### src/rtl/ex_muldiv.sv
// ex_muldiv: multi-cycle MULT/DIV unit with architectural HI/LO registers.
// Single-cycle multiply and 32-step restoring divide; results commit to HI/LO on DONE exit.
module ex_muldiv #(
  parameter logic [31:0] HILO_RESET = 32'h0
) (
  input  logic        clk,
  input  logic        reset,
  input  logic        ex_mult,
  input  logic        ex_div,
  input  logic        ex_mdsign,
  input  logic [31:0] ex_A,
  input  logic [31:0] ex_B,
  input  logic [1:0]  ex_hilowen,
  input  logic [1:0]  ex_hiloren,
  input  logic        ex_stall,
  input  logic        flush,
  output logic        md_busy,
  output logic [31:0] hilo_rdata,
  output logic [31:0] hi,
  output logic [31:0] lo
);
  typedef enum logic [1:0] {IDLE, MUL, DIV, DONE} state_t;
  state_t      state_q;
  logic [31:0] hi_q, lo_q, b_q, ma, mb, qn, rn;
  logic [63:0] res_q, prod;
  logic [5:0]  cnt_q;
  logic        neg_q, rneg_q, sa, sb, start;
  logic [32:0] sh, diff;
  assign start = state_q == IDLE && (ex_mult || ex_div) && !flush;
  assign sa = ex_mdsign & ex_A[31];
  assign sb = ex_mdsign & ex_B[31];
  assign ma = sa ? -ex_A : ex_A;
  assign mb = sb ? -ex_B : ex_B;
  // res_q doubles as {partial remainder, dividend/quotient} shift pair during DIV
  assign sh = {res_q[63:32], res_q[31]};
  assign diff = sh - {1'b0, b_q};
  assign qn = {res_q[30:0], ~diff[32]};
  assign rn = diff[32] ? sh[31:0] : diff[31:0];
  assign prod = {32'b0, res_q[31:0]} * {32'b0, b_q};
  assign md_busy = !flush && (start || state_q == MUL || state_q == DIV);
  assign hilo_rdata = ex_hiloren[1] ? hi_q : ex_hiloren[0] ? lo_q : 32'b0;
  assign hi = hi_q;
  assign lo = lo_q;
  always_ff @(posedge clk) begin
    if (reset) begin
      state_q <= IDLE;
      hi_q    <= HILO_RESET;
      lo_q    <= HILO_RESET;
      cnt_q   <= '0;
      res_q   <= '0;
      b_q     <= '0;
      neg_q   <= 1'b0;
      rneg_q  <= 1'b0;
    end else begin
      case (state_q)
        IDLE: begin
          if (start) begin
            res_q   <= {32'b0, ma};
            b_q     <= mb;
            neg_q   <= sa ^ sb;
            rneg_q  <= sa;
            cnt_q   <= '0;
            state_q <= ex_mult ? MUL : DIV;
          end else if (!ex_mult && !ex_div && !flush && !ex_stall) begin
            if (ex_hilowen[1]) hi_q <= ex_A;
            if (ex_hilowen[0]) lo_q <= ex_A;
          end
        end
        MUL: begin
          if (!flush) res_q <= neg_q ? -prod : prod;
          state_q <= flush ? IDLE : DONE;
        end
        DIV: begin
          if (flush) begin
            state_q <= IDLE;
            cnt_q   <= '0;
          end else if (cnt_q == 6'd31) begin
            res_q   <= {rneg_q ? -rn : rn, neg_q ? -qn : qn};
            state_q <= DONE;
          end else begin
            res_q <= {rn, qn};
            cnt_q <= cnt_q + 6'd1;
          end
        end
        default: begin
          if (!ex_stall) begin
            state_q <= IDLE;
            if (!flush) {hi_q, lo_q} <= res_q;
          end
        end
      endcase
    end
  end
endmodule

### config.mk
export PLATFORM = asap7
export DESIGN_NAME = ex_muldiv
export DESIGN_NICKNAME = d
export VERILOG_FILES = /design/src/rtl/ex_muldiv.sv
export SDC_FILE = /design/constraint.sdc
export NUM_CORES = 2
export LEC_CHECK = 0
export BUFFER_PORTS_ARGS = -buffer_cell BUFx2_ASAP7_75t_R
export CAP_MARGIN = 20
export CORE_UTILIZATION = 55
export CORNER = TC
export CTS_CLUSTER_SIZE = 20
export DETAILED_ROUTE_END_ITERATION = 10
export GPL_TIMING_DRIVEN = 0
export PLACE_DENSITY = 0.73
export SYNTH_ARGS = -nofsm -noshare
export SYNTH_HDL_FRONTEND = slang
export SYNTH_SLANG_ARGS = --single-unit
### constraint.sdc
# times in ps, capacitances in fF
create_clock -name clk -period 2790 [get_ports clk]
set_clock_uncertainty 20 [all_clocks]
set_input_delay 279 -clock clk [delete_from_list [all_inputs] [get_ports clk]]
set_output_delay 279 -clock clk [all_outputs]
set_load 0.5 [all_outputs]
# After elaboration in Yosys (flattened, before gate mapping)
# Index checks and enable logic that the tools add are counted.
[totals]
reg_bits = 170
output_inout_bits = 97
in_bits = 75
[op_classes]
eq_ne = 15
n_bitwise = 5
muxes = 36
mul = 1
n_addsub = 7
n_reduce_logical = 23
[op_table]
columns = ["cell", "count"]
rows = [
  ["two-way mux 32 bit", 17],
  ["two-way mux 64 bit", 5],
  ["one-hot mux 64 bit (3 select lines)", 1],
  ["negation 32 bit", 4],
  ["one-hot mux 32 bit (2 select lines)", 2],
  ["multiplier 32 x 32 -> 64 bit", 1],
  ["negation 64 bit", 1],
  ["subtractor 33 x 32 -> 33 bit", 1],
  ["two-way mux 6 bit", 3],
  ["two-way mux 2 bit", 6],
  ["!= test 2 bit, second input constant", 6],
  ["one-hot mux 6 bit (2 select lines)", 1],
  ["AND reduction 6 bit", 2],
  ["adder 6 x 1 -> 6 bit, second input constant", 1],
  ["== test 6 x 5 -> 1 bit, second input constant", 1],
  ["logical AND 1 bit", 6],
  ["!= test 2 x 1 -> 1 bit, second input constant", 3],
  ["one-hot mux 2 bit (3 select lines)", 1],
  ["AND reduction 3 bit", 2],
  ["zero test 1 bit", 4],
  ["!= test 4 x 1 -> 1 bit, second input constant", 1],
  ["AND reduction 4 bit", 1],
  ["logical OR 1 bit", 3],
  ["!= test 3 x 2 -> 1 bit, second input constant", 1],
  ["11 further kinds", 13],
]

# Logic depth before layout (Yosys ltp)
[logic_depth]
word_depth = 7
ltp_mapped = 43

# Least setup slack after synthesis
# OpenSTA, ideal clock, no wires.
[synth_timing]
path_kind = "reg2reg"
startpoint = "reg res_q[1]"
endpoint = "reg res_q[63]"
n_path_buf = 7
arrival_ps = 1354.3
setup_slack_ps = 1398.1
path_stages_with_launch = 43
t_required_ps = 2752.4
cell_sequence = "DFFHQNx1 > BUFx2 > BUFx2 > BUFx2 > BUFx2 > BUFx2 > NOR2x1 > FAx1 > INVx1 > FAx1 > INVx1 > FAx1 > BUFx2 > NOR3x1 > OR3x1 > NOR2x1 > OA211x2 > OR4x1 > [... 7 more ...] > INVx1 > FAx1 > INVx1 > MAJx2 > AO21x1 > AO211x2 > AO221x1 > OA211x2 > BUFx2 > XOR2x2 > AND2x2 > AND5x1 > AND4x1 > AND4x1 > AND4x1 > AO31x2 > AND4x1 > OR3x1"
[synth_via]
elab_chain_cells = 5
[synth_lines]
columns = ["element", "line_no", "source"]
rows = [
  ["start: declaration", "25", "logic [63:0] res_q, prod;"],
  ["start signal: assignment", "58", "res_q <= {32'b0, ma};"],
  ["start signal: assignment", "70", "if (!flush) res_q <= neg_q ? -prod : prod;"],
  ["start signal: assignment", "78", "res_q <= {rneg_q ? -rn : rn, neg_q ? -qn : qn};"],
  ["multiplier 32 x 32 -> 64 bit *", "39", "assign prod = {32'b0, res_q[31:0]} * {32'b0, b_q};"],
  ["negation 64 bit", "70", ""],
  ["two-way mux 64 bit * (2 in a row)", "70", ""],
  ["one-hot mux 64 bit (3 select lines) *", "55", "case (state_q)"],
]
# Every way passes the cells marked *; elsewhere a longest branch is shown, timed or not. The select of a mux whose other input is x is not followed.
# A chain may end at the register's enable or synchronous reset.

# Final worst setup path
# Ends and elaborated chain as after synthesis.

==> metrics.yaml <==
timing:
  finalSetupViolCount: 0
  maxSlewViolCount: 0
  max_clock_freq_mhz: 624
  min_period_ps: 1603
  rsz0062_at_grt: "no"
  tns_ps: 0
  worst_pin_slew_ps: 170
  period_share_pct: 57.4
  slew_headroom_pct: 46.7
  final.setup.worst_slack_ps: 1187
  finalHoldViolCount: 0
floorplan:
  io_pins: 172
  die_h_um: 38.2
  initial_core_util_pct: 55.5
  core_mm2: 0.00130
  die_w_um: 38.2
  dieArea_mm2: 0.00146
  rows: 133
critical_path:
  crit_buf_inv: 13
  crit_family: "buffers and inverters"
  ff2ff_setup_slack_ps: 1187
  max_stage_delay_ps: 88
  crit_cells: 40
  crit_path_end: "res_q[63]"
  cp_slowest_cell: "FAx1"
  worstPathMaxFanout: 10
  r2r_end: "res_q[63]"
  worstReg2RegStart: "res_q[1]"
  r2r_cells: 40
  critical_path.endpoint_type: "flip-flop"
  startpoint_type: "flip-flop"
  crit_top_cell: "FAx1"
  crit_type: "flip-flop to flip-flop"
  critPathLaunch: "res_q[1]"
  arrival_ps: 1649
  required_ps: 2836
clock_tree:
  cts_made_buffers: 17
  root_buffer: "BUFx8"
  h-tree-depth: 4
  postCtsSetupRepairBufs: 0
  cts_resized: 0
  cts.reportedPaths.clkPinSlew_ps: 15
  clkLatencyLatePin_ps: 86
  clockBufferDepth: 2
  cts_tree: "done"
  cts_sinks: 170
  cts_hold_buf: 0
placement:
  place_congestion: 0.678
  port_buffers: 169
  hpwl_mm: 18.0
  pre_cts_ws_ps: 1204
global_route:
  overflow: 0
  grt_pass1_wl_mm: 31.2
  grt_max_degree: 17
  grt_pass1_vias: 52900
  grt_usage_pct: 17.3
final_layout:
  antenna-diode-count: 0
  final_cell_mix: "INVx1 (1764), NOR2x1 (1084), FAx1 (887), BUFx2 (564), XNOR2x2 (330)"
  fillCellCount: 7252
  layout-drive-gt1-share_pct: 28.0
  area_growth_syn_to_layout_pct: 4.16
  finalNetCount: 7876
  final_common_cell: "INVx1"
  final_util_pct: 57.9
drt:
  first_pass_iters: 5
  antenna_left: 0
  dr_wl_m4_mm: 4.06
  drc: 0
  m3WireLength_mm: 10.3
  vias_per_cell: 7.90
  routed_wl_mm: 21.3
  vias: 57400
  routed.top_layer: "M7"
  drt_iter0_drc: 1408
  routedWlPerCell_um: 2.93
  wl_m2_mm: 6.03
status:
  status: "finished, final reports clean"
synth:
  yosys_warnings: 1
  synth_nets: 7688
  synth_cells: 6726
  synth_area_um2: 721
  synthAdderAreaFrac_pct: 26.4
  async_flop_share_pct: 0
  ys_seq_area_share_pct: 6.88
  synth-compound-area-share_pct: 15.1
  ys_ff_latch: 170
  synthFlopType: "DFFHQNx1"
  avgSynthCellArea_um2: 0.107
  synth_comb_area_leader: "adder cells"
  yosysUniqueCellTypes: 38
  synthXorXnorAreaFrac_pct: 11.7
  synth_simple_gate_area_share_pct: 25.2
power:
  peakVddDrop_uv: 2250
  p_leak_nw: 641
  cellPowerDensity_mw_per_mm2: 1790
hold_path:
  holdCritPathClass: "flip-flop to flip-flop"
run:
  maxCapViolCount: 0
layout make-up:
type	instances	area, µm²	area share [%]
Multi-Input combinational cell	4397	565	75.3
Inverter	1764	77.2	10.3
Sequential cell	170	49.6	6.60
Buffer	395	28.8	3.84
Timing Repair Buffer	169	12.3	1.64
Tap cell	333	9.71	1.29
Clock buffer	20	6.07	0.808
Clock inverter	12	1.88	0.251
sequential cells by signal (all words and copies together), names as in the netlist:
register,count
res_q,64
b_q,32
hi,32
lo,32
cnt_q,6
state_q,2
neg_q,1
rneg_q,1
logic make-up after synthesis:
logic type      Yosys count
fa+ha+maj               959
xor+xnor                525
flops                   170
buf+inv                2159
simple gates           2027
compound gates          886
report_power, final:
| group | total (mW) | switching (mW) | internal (mW) |
|---|---|---|---|
| combinational | 1.17 | 0.658 | 0.511 |
| sequential | 0.0860 | 0.00556 | 0.0804 |
| clock | 0.0860 | 0.0370 | 0.0489 |
worst min path at each step:
stage | to | from | slack (ps) | depth (start not counted)
5_1_grt | lo[26] | lo[26] | 40 | 1
2_1_floorplan | cnt_q[2] | cnt_q[2] | 36 | 1
6_report | lo[26] | lo[26] | 39 | 1
3_5_place_dp | hi[20] | hi[20] | 38 | 1
4_1_cts | lo[16] | lo[16] | 39 | 1
3_3_place_gp | hi[5] | hi[5] | 38 | 1
worst register-to-register path, delay by kind of cell (launching register included):
| kind | cells | stage delay [ps] |
|---|---|---|
| DFF | 1 | 50 |
| AOI/OAI and AO/OA | 6 | 189 |
| buffers and inverters | 13 | 458 |
| adders and majority gates | 9 | 382 |
| and+or+nand+nor | 11 | 437 |
| xor gates and xnor gates | 1 | 49 |
synth_stat cells (6+ instances only):
cell / instances / share of area [%]
OA31x2: 17 / 0.52
AO222x2: 14 / 0.34
NOR2x1: 1084 / 13
OA22x2: 6 / 0.12
OAI21x1: 41 / 0.66
AO221x1: 47 / 0.95
NOR3x1: 13 / 0.29
BUFx2: 395 / 4.0
AO31x2: 15 / 0.49
NAND3x1: 9 / 0.20
AND5x1: 18 / 0.29
AOI221x1: 8 / 0.23
FAx1: 887 / 25
OA211x2: 200 / 3.2
XOR2x2: 195 / 4.3
AO211x2: 12 / 0.39
AO32x1: 8 / 0.13
AOI211x1: 86 / 2.1
OR5x1: 18 / 0.29
DFFHQNx1: 170 / 6.9
AND2x2: 140 / 1.7
XNOR2x2: 330 / 7.3
INVx1: 1764 / 11
NAND2x1: 188 / 2.3
OR2x2: 190 / 2.3
AO22x1: 14 / 0.25
OR4x1: 35 / 0.50
AOI21x1: 51 / 0.83
AND3x1: 130 / 1.6
OR3x1: 150 / 1.8
AND4x1: 52 / 0.74
MAJx2: 72 / 1.3
AOI22x1: 6 / 0.12
AO21x1: 204 / 2.5
OA21x2: 147 / 2.1
metal layers:
layer  vias to the layer above  track usage, %
M7                           -               0
M6                           2               0
M5                          38            4.04
M4                         679            7.34
M3                        5553            35.1
M2                       32400            38.3
M1                       18700               -
metrics by stage:
| step | hold WS [ps] | total power, mW | instances | instance area (µm²) |
|---|---|---|---|---|
| after CTS | 38.8 | 1.33 | 7260 | 751 |
| final | 38.8 | 1.34 | 7260 | 751 |
| after global routing | 40.4 | 1.38 | 7260 | 751 |
| after detailed placement | 37.9 | 1.24 | 7228 | 743 |
| after floorplan | 36.2 | 1.11 | 6726 | 721 |
| after global placement | 38.3 | 1.24 | 7228 | 743 |
(Power assumes the default switching activity.)
